--- config.mk ---
export PLATFORM = ihp-sg13g2
export DESIGN_NAME = int_fp_mul_arb
export DESIGN_NICKNAME = d
export VERILOG_FILES = /design/src/rtl/int_fp_mul_arb.sv
export SDC_FILE = /design/constraint.sdc
export NUM_CORES = 1
export LEC_CHECK = 0
export BUFFER_PORTS_ARGS = -buffer_cell sg13g2_buf_2
export CAP_MARGIN = 10
export CELL_PAD_IN_SITES_DETAIL_PLACEMENT = 0
export CELL_PAD_IN_SITES_GLOBAL_PLACEMENT = 1
export CORE_MARGIN = 18
export CORE_UTILIZATION = 25
export CTS_CLUSTER_SIZE = 4
export DETAILED_ROUTE_END_ITERATION = 10
export PLACE_DENSITY = 0.67
export SYNTH_ARGS = -nofsm -noshare
export SYNTH_HDL_FRONTEND = slang
export SYNTH_SLANG_ARGS = --single-unit
--- constraint.sdc ---
create_clock -name clk -period 2.28 [get_ports clk]
set_input_delay 0.684 -clock clk [delete_from_list [all_inputs] [get_ports clk]]
set_output_delay 0.684 -clock clk [all_outputs]
set_load 0.02 [all_outputs]
--- src/rtl/int_fp_mul_arb.sv ---
// Round-robin arbiter/sequencer that time-shares one int_fp_mul among N requesters.
// Operands are held on mul_mode/a/b from accept until the result is captured into the response register.
module int_fp_mul_arb #(
   parameter int N   = 4,
   parameter int IDW = $clog2(N)
) (
   input  logic              clk,
   input  logic              rst,
   input  logic [N-1:0]      req_valid,
   output logic [N-1:0]      req_ready,
   input  logic [N-1:0]      req_mode,
   input  logic [16*N-1:0]   req_a,
   input  logic [16*N-1:0]   req_b,
   output logic              rsp_valid,
   input  logic              rsp_ready,
   output logic [IDW-1:0]    rsp_id,
   output logic [15:0]       rsp_data,
   output logic              mul_rst,
   output logic              mul_mode,
   output logic [15:0]       mul_a,
   output logic [15:0]       mul_b,
   input  logic [15:0]       mul_c
);

   // Handshakes: a transfer happens on a rising edge where valid and ready are both 1;
   // requesters hold valid and payload stable until that edge, ready never waits on anything but state.
   typedef enum logic [1:0] {
      S_IDLE    = 2'd0,
      S_ISSUE   = 2'd1,
      S_EXEC    = 2'd2,
      S_CAPTURE = 2'd3
   } state_t;

   state_t           state_q, state_d;
   logic [IDW-1:0]   last_q, last_d;
   logic [IDW-1:0]   id_q, id_d;
   logic             rsp_valid_q, rsp_valid_d;
   logic [IDW-1:0]   rsp_id_q, rsp_id_d;
   logic [15:0]      rsp_data_q, rsp_data_d;
   logic             mul_mode_q, mul_mode_d;
   logic [15:0]      mul_a_q, mul_a_d;
   logic [15:0]      mul_b_q, mul_b_d;

   logic             gnt_found;
   logic [IDW-1:0]   gnt_idx;
   logic [IDW-1:0]   cand;

   // Scan starts just after the last winner, so the previous winner has lowest priority.
   always_comb begin
      gnt_found = 1'b0;
      gnt_idx   = '0;
      cand      = '0;
      for (int k = 1; k <= N; k++) begin
         cand = IDW'((int'(last_q) + k) % N);
         if (!gnt_found && req_valid[cand]) begin
            gnt_found = 1'b1;
            gnt_idx   = cand;
         end
      end
   end

   always_comb begin
      req_ready = '0;
      if (state_q == S_IDLE && gnt_found && !rst) begin
         req_ready = N'(1) << gnt_idx;
      end
   end

   always_comb begin
      state_d     = state_q;
      last_d      = last_q;
      id_d        = id_q;
      rsp_valid_d = rsp_valid_q;
      rsp_id_d    = rsp_id_q;
      rsp_data_d  = rsp_data_q;
      mul_mode_d  = mul_mode_q;
      mul_a_d     = mul_a_q;
      mul_b_d     = mul_b_q;

      if (rsp_valid_q && rsp_ready) begin
         rsp_valid_d = 1'b0;
      end

      case (state_q)
         S_IDLE: begin
            if (gnt_found) begin
               mul_mode_d = req_mode[gnt_idx];
               mul_a_d    = req_a[16*gnt_idx +: 16];
               mul_b_d    = req_b[16*gnt_idx +: 16];
               id_d       = gnt_idx;
               last_d     = gnt_idx;
               state_d    = S_ISSUE;
            end
         end
         S_ISSUE: state_d = S_EXEC;
         S_EXEC:  state_d = S_CAPTURE;
         S_CAPTURE: begin
            // A consume and a reload on the same edge leave rsp_valid high with the new data.
            if (!rsp_valid_q || rsp_ready) begin
               rsp_data_d  = mul_c;
               rsp_id_d    = id_q;
               rsp_valid_d = 1'b1;
               state_d     = S_IDLE;
            end
         end
         default: state_d = S_IDLE;
      endcase
   end

   always_ff @(posedge clk) begin
      if (rst) begin
         state_q     <= S_IDLE;
         last_q      <= IDW'(N - 1);
         id_q        <= '0;
         rsp_valid_q <= 1'b0;
         rsp_id_q    <= '0;
         rsp_data_q  <= '0;
         mul_mode_q  <= 1'b0;
         mul_a_q     <= '0;
         mul_b_q     <= '0;
      end else begin
         state_q     <= state_d;
         last_q      <= last_d;
         id_q        <= id_d;
         rsp_valid_q <= rsp_valid_d;
         rsp_id_q    <= rsp_id_d;
         rsp_data_q  <= rsp_data_d;
         mul_mode_q  <= mul_mode_d;
         mul_a_q     <= mul_a_d;
         mul_b_q     <= mul_b_d;
      end
   end

   assign mul_rst   = ~rst;
   assign mul_mode  = mul_mode_q;
   assign mul_a     = mul_a_q;
   assign mul_b     = mul_b_q;
   assign rsp_valid = rsp_valid_q;
   assign rsp_id    = rsp_id_q;
   assign rsp_data  = rsp_data_q;

endmodule

==> results of run 1 <==
==> per-stage QoR <==
step	power (mW)	hold slack (ns)	setup WS, ns	std cells
4_1_cts	3.88	0.294	0.114	796
5_1_grt	4.01	0.306	0.0622	796
2_1_floorplan	2.11	0.273	0.130	549
3_3_place_gp	2.38	0.288	0.133	773
6_report	3.83	0.288	0.138	796
3_5_place_dp	2.38	0.290	0.121	773
==> final cells by class <==
class,count,area (µm²),area share [%]
multi-input cells,360,3810,36.7
flip-flops and latches,58,2840,27.4
repair buffers,271,2390,23.0
clock buffers,17,749,7.22
tie cells,58,421,4.05
inverters,26,142,1.36
clock inverters,6,32.7,0.315
==> final timing paths <==
check,end,startpoint,slack [ns]
max,req_ready[1],req_valid[3],0.14
min,rsp_id[0]$_SDFFE_PP0P_,id_q[0]$_SDFFE_PP0P_,0.29
max reg2reg,mul_b[4]$_SDFFE_PP0P_,last_q[1]$_SDFFE_PP1P_,0.62
min reg2reg,rsp_id[0]$_SDFFE_PP0P_,id_q[0]$_SDFFE_PP0P_,0.29
==> cell usage after synthesis <==
library cell | number | area share [%]
a21o_1 | 35 | 6.0
a21oi_1 | 54 | 6.6
a21oi_2 | 38 | 7.4
a221oi_1 | 2 | 0.39
a22oi_1 | 3 | 0.44
and2_1 | 2 | 0.24
and3_1 | 2 | 0.34
buf_1 | 16 | 1.6
buf_16 | 1 | 0.61
buf_2 | 7 | 0.85
buf_4 | 14 | 2.7
buf_8 | 9 | 2.9
dfrbpq_1 | 58 | 38
inv_1 | 26 | 1.9
mux2_1 | 34 | 8.3
nand2_1 | 49 | 4.8
nand2b_1 | 5 | 0.61
nand3_1 | 10 | 1.2
nand3b_1 | 5 | 0.85
nor2_1 | 36 | 3.5
nor2b_1 | 4 | 0.49
nor2b_2 | 1 | 0.17
nor3_1 | 3 | 0.37
nor4_2 | 1 | 0.29
o21ai_1 | 71 | 8.7
or2_1 | 5 | 0.61
tiehi | 1 | 0.098
==> kinds of logic (layout without fill, tap and decap cells) <==
group,after synthesis,count (layout),share of synthesized area [%]
multiplexers,34,34,8.29
buffers and inverters,73,320,10.5
flip-flops,58,58,38.2
AO/OA/AOI/OAI,203,203,29.4
other,1,58,0.0975
AND/OR/NAND/NOR,123,123,13.5
==> critical path, delay by kind of cell <==
kind / cells / cell delay [ns]
AOI/OAI and AO/OA: 1 / 0.07
buffers and inverters: 3 / 0.36
and+or+nand+nor: 3 / 0.34
==> flip-flops by register name, summed over array words and instances, names as in the netlist <==
signal	flops
id_q	2
last_q	2
mul_a	16
mul_b	16
mul_mode	1
rsp_data	16
rsp_id	2
rsp_valid	1
state_q	2
==> layer usage <==
layer	up-vias	GRT usage [%]	share of wire, %
Metal1	2288	-	-
Metal2	1841	15.5	54
Metal3	27	10.8	45
Metal4	0	0	0.64
Metal5	-	0	0
==> power breakdown <==
group / internal [mW] / switching, mW
registers: 1.54 / 0.0447
clock network: 1.06 / 0.418
logic: 0.343 / 0.430
==> metrics.csv, run 1 <==
metric,value,unit
n_taps,0,
final setup vio count,0,
outcome,"finished, violations left",
Worst Skew,0.00824,ns
CP max stage cell,or2_1,
Crit Path Max Fanout,8,
drt first pass iters,4,
most frequent CP cell,buf_2,
wire per inst,26.9,µm
CP startpoint kind,input pin,
final antenna-violating net count,0,
htree depth,4,
post-route cell area,10400,µm²
total number of yosys warnings,1,
Die ar.,43500,µm²
Final Hold Vio Count,0,
"critical path, cell by cell",buf_2 -> buf_1 -> or2_1 -> nand2_1 -> a22oi_1 -> nor3_1 -> buf_2,
CTS tree,built,
diode count,0,
CTS Buffer Depth,2,
"CTS clk-pin slew, worst paths",0.03,ns
Syn Area/Cell,15.1,µm²
"Seq/Total Area, Yosys",38.2,%
Setup TNS,0,ns
DRT Metal2 WL,11600,µm
Max Cap Violations,0,
IO Count,212,
CP max stage delay,0.17,ns
failing checks,fanout limit,
total wire length,21400,µm
Synth cell types,27,
proportion of layout cells with a drive suffix above 1,34.2,%
postcts setup bufs,0,
Synth Instances,492,
Hold Path Stages,2,
most frequent cells in the layout,"buf_2, o21ai_1, dfrbpq_1, tiehi, buf_1",
root buffer selected by CTS,buf_8,
Num CTS Buffers,17,
crit path DAT,1.46,ns
routed length on Metal3,9700,µm
post-layout util,35.5,%
clk sinks,58,
largest net degree at the start of global routing,17,
routed wl Metal4,136,µm
Max VDD drop,4.88,mV
GRT Total Usage,6.45,%
DRC viols,0,
# rows,45,
antenna violations before repair,0,
core box area,29200,µm²
Initial DRC Count,179,
Worst-Skew Late Latency,0.30,ns
Critical Path RT,1.60,ns
Relative slew margins,89.1,%
Slew @ Worst Pin,0.272,ns
Initial Util,25.5,%
first-pass GRT wire length,30800,µm
GR Overflow Total,0,
port bufs,211,
max-fanout violation count,1,
Max Slew Vio Count,0,
"most common cell after layout, fill and taps aside",buf_2,
number of hold buffers added after CTS,0,
detailed placement HPWL,17900,µm
fill count,1974,
Final Cycle Share,93.9,%
Reg2Reg Depth,8,
Post-CTS Resized,0,
RSZ-0062 raised after global routing,no,
worst hold path class,reg2reg,
Layout Nets,947,
Tmin final,2.14,ns
Placed Area,9600,µm²
vias in the first global route,4503,
Routability Congestion,0.575,
Yosys reg bits,58,
Die X,209,µm
area grow syn2layout,39.5,%
leak pwr,1230,nW
Netlist Area Pre-Place,7440,µm²
vias per inst,5.22,
Die Ht,209,µm
CP endpoint kind,output port,
PwrDens,369,nW/µm²
FMAX,467,MHz
critical path class,in2out,
via count,4156,
Power figures use the tool's default switching activity.
==> run 2, diff against run 1 <==
--- a/config.mk
+++ b/config.mk
@@ -5,15 +5,15 @@
 export SDC_FILE = /design/constraint.sdc
 export NUM_CORES = 1
 export LEC_CHECK = 0
+export ABC_AREA = 1
 export BUFFER_PORTS_ARGS = -buffer_cell sg13g2_buf_2
 export CAP_MARGIN = 10
 export CELL_PAD_IN_SITES_DETAIL_PLACEMENT = 0
 export CELL_PAD_IN_SITES_GLOBAL_PLACEMENT = 1
-export CORE_MARGIN = 18
 export CORE_UTILIZATION = 25
 export CTS_CLUSTER_SIZE = 4
 export DETAILED_ROUTE_END_ITERATION = 10
-export PLACE_DENSITY = 0.67
+export PLACE_DENSITY = 0.69
 export SYNTH_ARGS = -nofsm -noshare
 export SYNTH_HDL_FRONTEND = slang
 export SYNTH_SLANG_ARGS = --single-unit
==> run 2 against run 1 <==
Effect of this change:
- the flow finishes with violations (fanout limit, setup timing)
- register-to-register slack got worse by 0.41 ns
- count of clock-buffer cells in the layout unchanged
- die area is 2.8% lower
- sequential share of layout area shrank 1.4 points
- critical path type unchanged
- largest cell class unchanged
- highest routed layer unchanged
==> metrics.csv, run 2 <==
metric,value,unit
Netlist Area Pre-Place,7280,µm²
# rows,44,
Worst Skew,0.00582,ns
Top Family by Delay on Critical Path,simple AND/OR/NAND/NOR gates,
CTS tree,built,
Layout Nets,1055,
antenna violations before repair,0,
hold slack,0.291,ns
RSZ-0062 raised after global routing,yes,
detailed placement HPWL,18500,µm
post-route setup slack,-0.0266,ns
"CTS clk-pin slew, worst paths",0.03,ns
worst hold path class,reg2reg,
Initial DRC Count,146,
most frequent cells in the layout,"buf_2, nand2_1, buf_1",
Slew @ Worst Pin,0.300,ns
Synth Instances,557,
Layout Cells excl Fill,904,
CTS Buffer Depth,2,
Flop pwr share,29.2,%
CP max stage cell,nand3_1,
outcome,"finished, violations left",
Die Ht,206,µm
Final Cycle Share,101,%
routed length on Metal3,9900,µm
Synth top area share,39.0,%
GRT Total Usage,7.14,%
"most common cell after layout, fill and taps aside",buf_2,
CP endpoint kind,output port,
Relative slew margins,88.0,%
Die ar.,42300,µm²
Synth cell types,27,
drt first pass iters,4,
n_taps,0,
Placed Area,9750,µm²
Post-synth top cells,"nand2_1, nand3_1, a21oi_1",
Die X,206,µm
DP Cell Count,862,
Metal3 usage,11.5,%
core box area,28300,µm²
Critical Path RT,1.60,ns
DRT Metal2 WL,12300,µm
FMAX,434,MHz
Tmin final,2.31,ns
PwrDens,613,nW/µm²
grt Metal2 use,17.5,%
Max VDD drop,10.1,mV
wire per inst,24.9,µm
global routing Metal4 resource utilization,0.0841,%
vias in the first global route,4769,
Syn Area/Cell,13.1,µm²
crit path DAT,1.62,ns
critical path class,in2out,
max-fanout violation count,1,
most frequent cell after synthesis,nand2_1,
area grow syn2layout,50.7,%
combinational share of power,49.1,%
routed wl Metal4,258,µm
Final Hold Vio Count,0,
IO Count,212,
first-pass GRT wire length,33100,µm
clock network power share,21.8,%
ys flop type,dfrbpq_1,
Num CTS Buffers,17,
root buffer selected by CTS,buf_8,
total wire length,22500,µm
proportion of layout cells with a drive suffix above 1,35.2,%
diode count,0,
"critical path, cell by cell",buf_16 -> nor2_2 -> nor3_2 -> nor2_2 -> nand3_1 -> nand3_1 -> nor2_2 -> inv_4 -> nor3_2 -> buf_2,
failing checks,"fanout limit, setup timing",
vias per inst,4.94,
main area contributors after synthesis,"dfrbpq_1, nand2_1, nand3_1",
post-route cell area,11000,µm²
largest net degree at the start of global routing,17,
CP max stage delay,0.21,ns
multi-input logic area,3710,µm²
"Seq/Total Area, Yosys",39.0,%
CP startpoint kind,input pin,
total number of yosys warnings,1,
Max Cap Violations,0,
post-layout util,38.8,%
number of hold buffers added after CTS,0,
fill count,1929,
Routability Congestion,0.578,
final antenna-violating net count,0,
via count,4463,
Yosys reg bits,58,
clk sinks,58,
port bufs,211,
DRC viols,0,
most frequent CP cell,nor2_2,
Initial Util,25.8,%
Crit Path Max Fanout,4,
htree depth,4,
Switching Share,38.4,%
Power Total,6.72,mW
Internal,4.14,mW
"area leader, netlist",dfrbpq_1,
Reg area,2840,µm²
CP Buf/Inv Count,3,
GR Overflow Total,0,
final setup vio count,3,
Worst-Skew Late Latency,0.30,ns
gr busiest metal,Metal2,
leak pwr,1130,nW
Max Slew Vio Count,0,
sw power,2.58,mW
[run 2: worst min-delay path, stage by stage, from the launching register on]
cell and delay, ns:
dfrbpq_1 0.17, inv_1 0.04, a21oi_1 0.05
[run 2: area by class of cell]
cell class	instances	share of cell area, %
clock inverter	6	0.298
tie	58	3.84
inverter	52	3.11
clock buffer	17	6.83
multi-input combinational	402	33.8
sequential	58	25.9
timing repair buffer	311	26.1
[run 2: power by group through the flow]
stage | Clock [mW] | Combinational (mW) | Sequential, mW
floorplan | 0 | 2.15 | 2.09
global placement | 0 | 3.17 | 1.96
detailed placement | 0 | 3.15 | 1.97
CTS | 1.50 | 3.30 | 1.97
global route | 1.55 | 3.71 | 1.99
finish | 1.46 | 3.30 | 1.96
[run 2: cell families (layout without fill, tap and decap cells)]
kind of cell / count (synthesis) / in the layout / share of synthesized area (%)
other cells: 1 / 58 / 0.0997
compound gates: 107 / 107 / 13.6
flops: 58 / 58 / 39.0
xor+xnor: 2 / 2 / 0.399
simple gates: 293 / 293 / 35.1
buf+inv: 96 / 386 / 11.7
[run 2: what timing repair did]
item                                    CTS  global route
endpoints found under the setup margin    4            22
resized for setup                        34            21
setup buffers                            15             9
pin swaps                                13            11
[run 2: stage by stage]
| stage | setup TNS, ns | setup WS [ns] |
|---|---|---|
| after detailed placement | -2.56 | -0.152 |
| after CTS | -0.0345 | -0.0337 |
| after global placement | -2.40 | -0.156 |
| final | -0.0490 | -0.0266 |
| after floorplan | 0 | 0.0759 |
| after global routing | -0.384 | -0.118 |
[run 2: path summary, 6_finish.rpt]
kind | from | to | slack, ns | depth (start not counted)
setup / recovery | req_valid[2] | req_ready[0] | -0.03 | 10
hold / removal | id_q[0]$_SDFFE_PP0P_ | rsp_id[0]$_SDFFE_PP0P_ | 0.29 | 2
setup reg to reg | last_q[0]$_SDFFE_PP1P_ | mul_b[6]$_SDFFE_PP0P_ | 0.21 | 15
hold reg to reg | id_q[0]$_SDFFE_PP0P_ | rsp_id[0]$_SDFFE_PP0P_ | 0.29 | 2
[run 2: routing by layer]
metal	share of wire [%]	vias up
Metal5	0	-
Metal4	1.1	0
Metal3	44	40
Metal2	55	1929
Metal1	-	2494
==> run 3, diff against run 2 <==
--- a/config.mk
+++ b/config.mk
@@ -5,7 +5,6 @@
 export SDC_FILE = /design/constraint.sdc
 export NUM_CORES = 1
 export LEC_CHECK = 0
-export ABC_AREA = 1
 export BUFFER_PORTS_ARGS = -buffer_cell sg13g2_buf_2
 export CAP_MARGIN = 10
 export CELL_PAD_IN_SITES_DETAIL_PLACEMENT = 0
@@ -13,7 +12,7 @@
 export CORE_UTILIZATION = 25
 export CTS_CLUSTER_SIZE = 4
 export DETAILED_ROUTE_END_ITERATION = 10
-export PLACE_DENSITY = 0.69
+export PLACE_DENSITY = 0.67
 export SYNTH_ARGS = -nofsm -noshare
 export SYNTH_HDL_FRONTEND = slang
 export SYNTH_SLANG_ARGS = --single-unit
==> run 3 against run 2 <==
Effect of this change:
- the run ends with fanout limit unresolved
- sequential cell count unchanged
- fmax grew 9.3%
- global-route usage down 0.57 points
- sequential power is 19% lower
- total power decreased by 43%
- count of clock-buffer cells in the layout is the same
- die area grew 1.9%
- combinational power down 77%
- clock skew grew 0.0034 ns
- clock power about the same
- wire length fell by 5.5%
- critical path type unchanged
- largest power group is now registers
- highest routed layer unchanged
==> metrics.csv, run 3 (synthesis results as in run 1) <==
metric,value,unit
PwrDens,368,nW/µm²
postcts setup bufs,0,
most frequent cells in the layout,"buf_2, o21ai_1, dfrbpq_1, tiehi",
wire per inst,26.7,µm
final setup vio count,0,
CP startpoint kind,input pin,
"CTS clk-pin slew, worst paths",0.03,ns
FMAX,474,MHz
Initial DRC Count,233,
total wire length,21200,µm
Crit Path Max Fanout,6,
Routability Congestion,0.580,
drt first pass iters,4,
htree depth,4,
critical path class,in2out,
number of hold buffers added after CTS,0,
port bufs,211,
Max Cap Violations,0,
Die X,208,µm
RSZ-0062 raised after global routing,no,
failing checks,fanout limit,
Initial Util,25.5,%
proportion of layout cells with a drive suffix above 1,34.5,%
GR Overflow Total,0,
diode count,0,
# rows,45,
flop-to-flop setup slack,0.59,ns
clk sinks,58,
Setup TNS,0,ns
Max Slew Vio Count,0,
largest net degree at the start of global routing,17,
n_taps,0,
first-pass GRT wire length,30900,µm
post-layout util,35.6,%
Max VDD drop,5.46,mV
CTS tree,built,
Tmin final,2.11,ns
leak pwr,1230,nW
GRT Total Usage,6.57,%
root buffer selected by CTS,buf_8,
vias in the first global route,4489,
CTS Buffer Depth,2,
antenna violations before repair,0,
Die Ht,208,µm
Relative slew margins,90.2,%
worst hold path class,reg2reg,
Worst Skew,0.00926,ns
DRC viols,0,
"most common cell after layout, fill and taps aside",buf_2,
Slew @ Worst Pin,0.245,ns
Layout Nets,948,
vias per inst,5.13,
final antenna-violating net count,0,
crit path DAT,1.43,ns
IO Count,212,
Num CTS Buffers,17,
Final Hold Vio Count,0,
CP endpoint kind,output port,
Critical Path RT,1.60,ns
area grow syn2layout,39.7,%
Post-CTS Resized,0,
detailed placement HPWL,17800,µm
via count,4086,
max-fanout violation count,1,
Worst-Skew Late Latency,0.30,ns
Die ar.,43100,µm²
Final Cycle Share,92.6,%
outcome,"finished, violations left",
core box area,29200,µm²
## run 3: cell count changes in the layout (fill, tap and decap cells not counted), moves of 11 or more
cell | previous run | this run
nand3_1 | 81 | 10
nor2b_1 | 45 | 4
nand2_1 | 89 | 49
o21ai_1 | 35 | 71
a21o_1 | 0 | 35
a21oi_2 | 4 | 38
mux2_1 | 0 | 34
nor2_1 | 3 | 36
nand2_2 | 32 | 0
buf_1 | 85 | 54
inv_1 | 50 | 32
a21oi_1 | 68 | 54
nor2_2 | 11 | 0
## run 3: worst max-delay path, stage by stage
cell and delay [ns]:
buf_2 0.09, buf_1 0.10, or2_1 0.17, nand2_1 0.05, a22oi_1 0.07, nor3_1 0.11
buf_2 0.14
## run 3: metrics by stage
step                cell area (µm²)  cells  hold WS (ns)  worst slack, ns  total power, mW
detailed placement             9610    774         0.291            0.111             2.38
global placement               9610    774         0.285            0.118             2.38
CTS                           10400    797         0.298            0.155             3.87
finish                        10400    797         0.294            0.169             3.83
global route                  10400    797         0.309           0.0839             4.00
floorplan                      7860    549         0.273            0.130             2.11
## run 3: power by group
| group | internal [mW] | switching [mW] |
|---|---|---|
| combinational | 0.346 | 0.429 |
| sequential | 1.54 | 0.0462 |
| clock | 1.06 | 0.408 |
## run 3: per-layer routing
metal   track usage (%)  wire length [µm]  vias to the layer above
Metal4                0               206                        0
Metal5                0                 0                        -
Metal1                -                 -                     2285
Metal2             15.5             11200                     1771
Metal3             11.2              9850                       30
## run 3: cell type report
type                            instances  area (µm²)
Clock inverter                          6        32.7
Tie cell                               58         421
Clock buffer                           17         749
Timing Repair Buffer                  272        2400
Sequential cell                        58        2840
Inverter                               26         142
Multi-Input combinational cell        360        3810
Fill cell                            1978       18800
## run 3: worst paths after layout
path | startpoint | end | cells after the start
worst min register to register | rsp_data[14]$_SDFFE_PP0P_ | rsp_data[14]$_SDFFE_PP0P_ | 2
worst max register to register | last_q[1]$_SDFFE_PP1P_ | mul_b[2]$_SDFFE_PP0P_ | 9
worst max-delay path | req_valid[3] | req_ready[1] | 7
worst min-delay path | rsp_data[14]$_SDFFE_PP0P_ | rsp_data[14]$_SDFFE_PP0P_ | 2
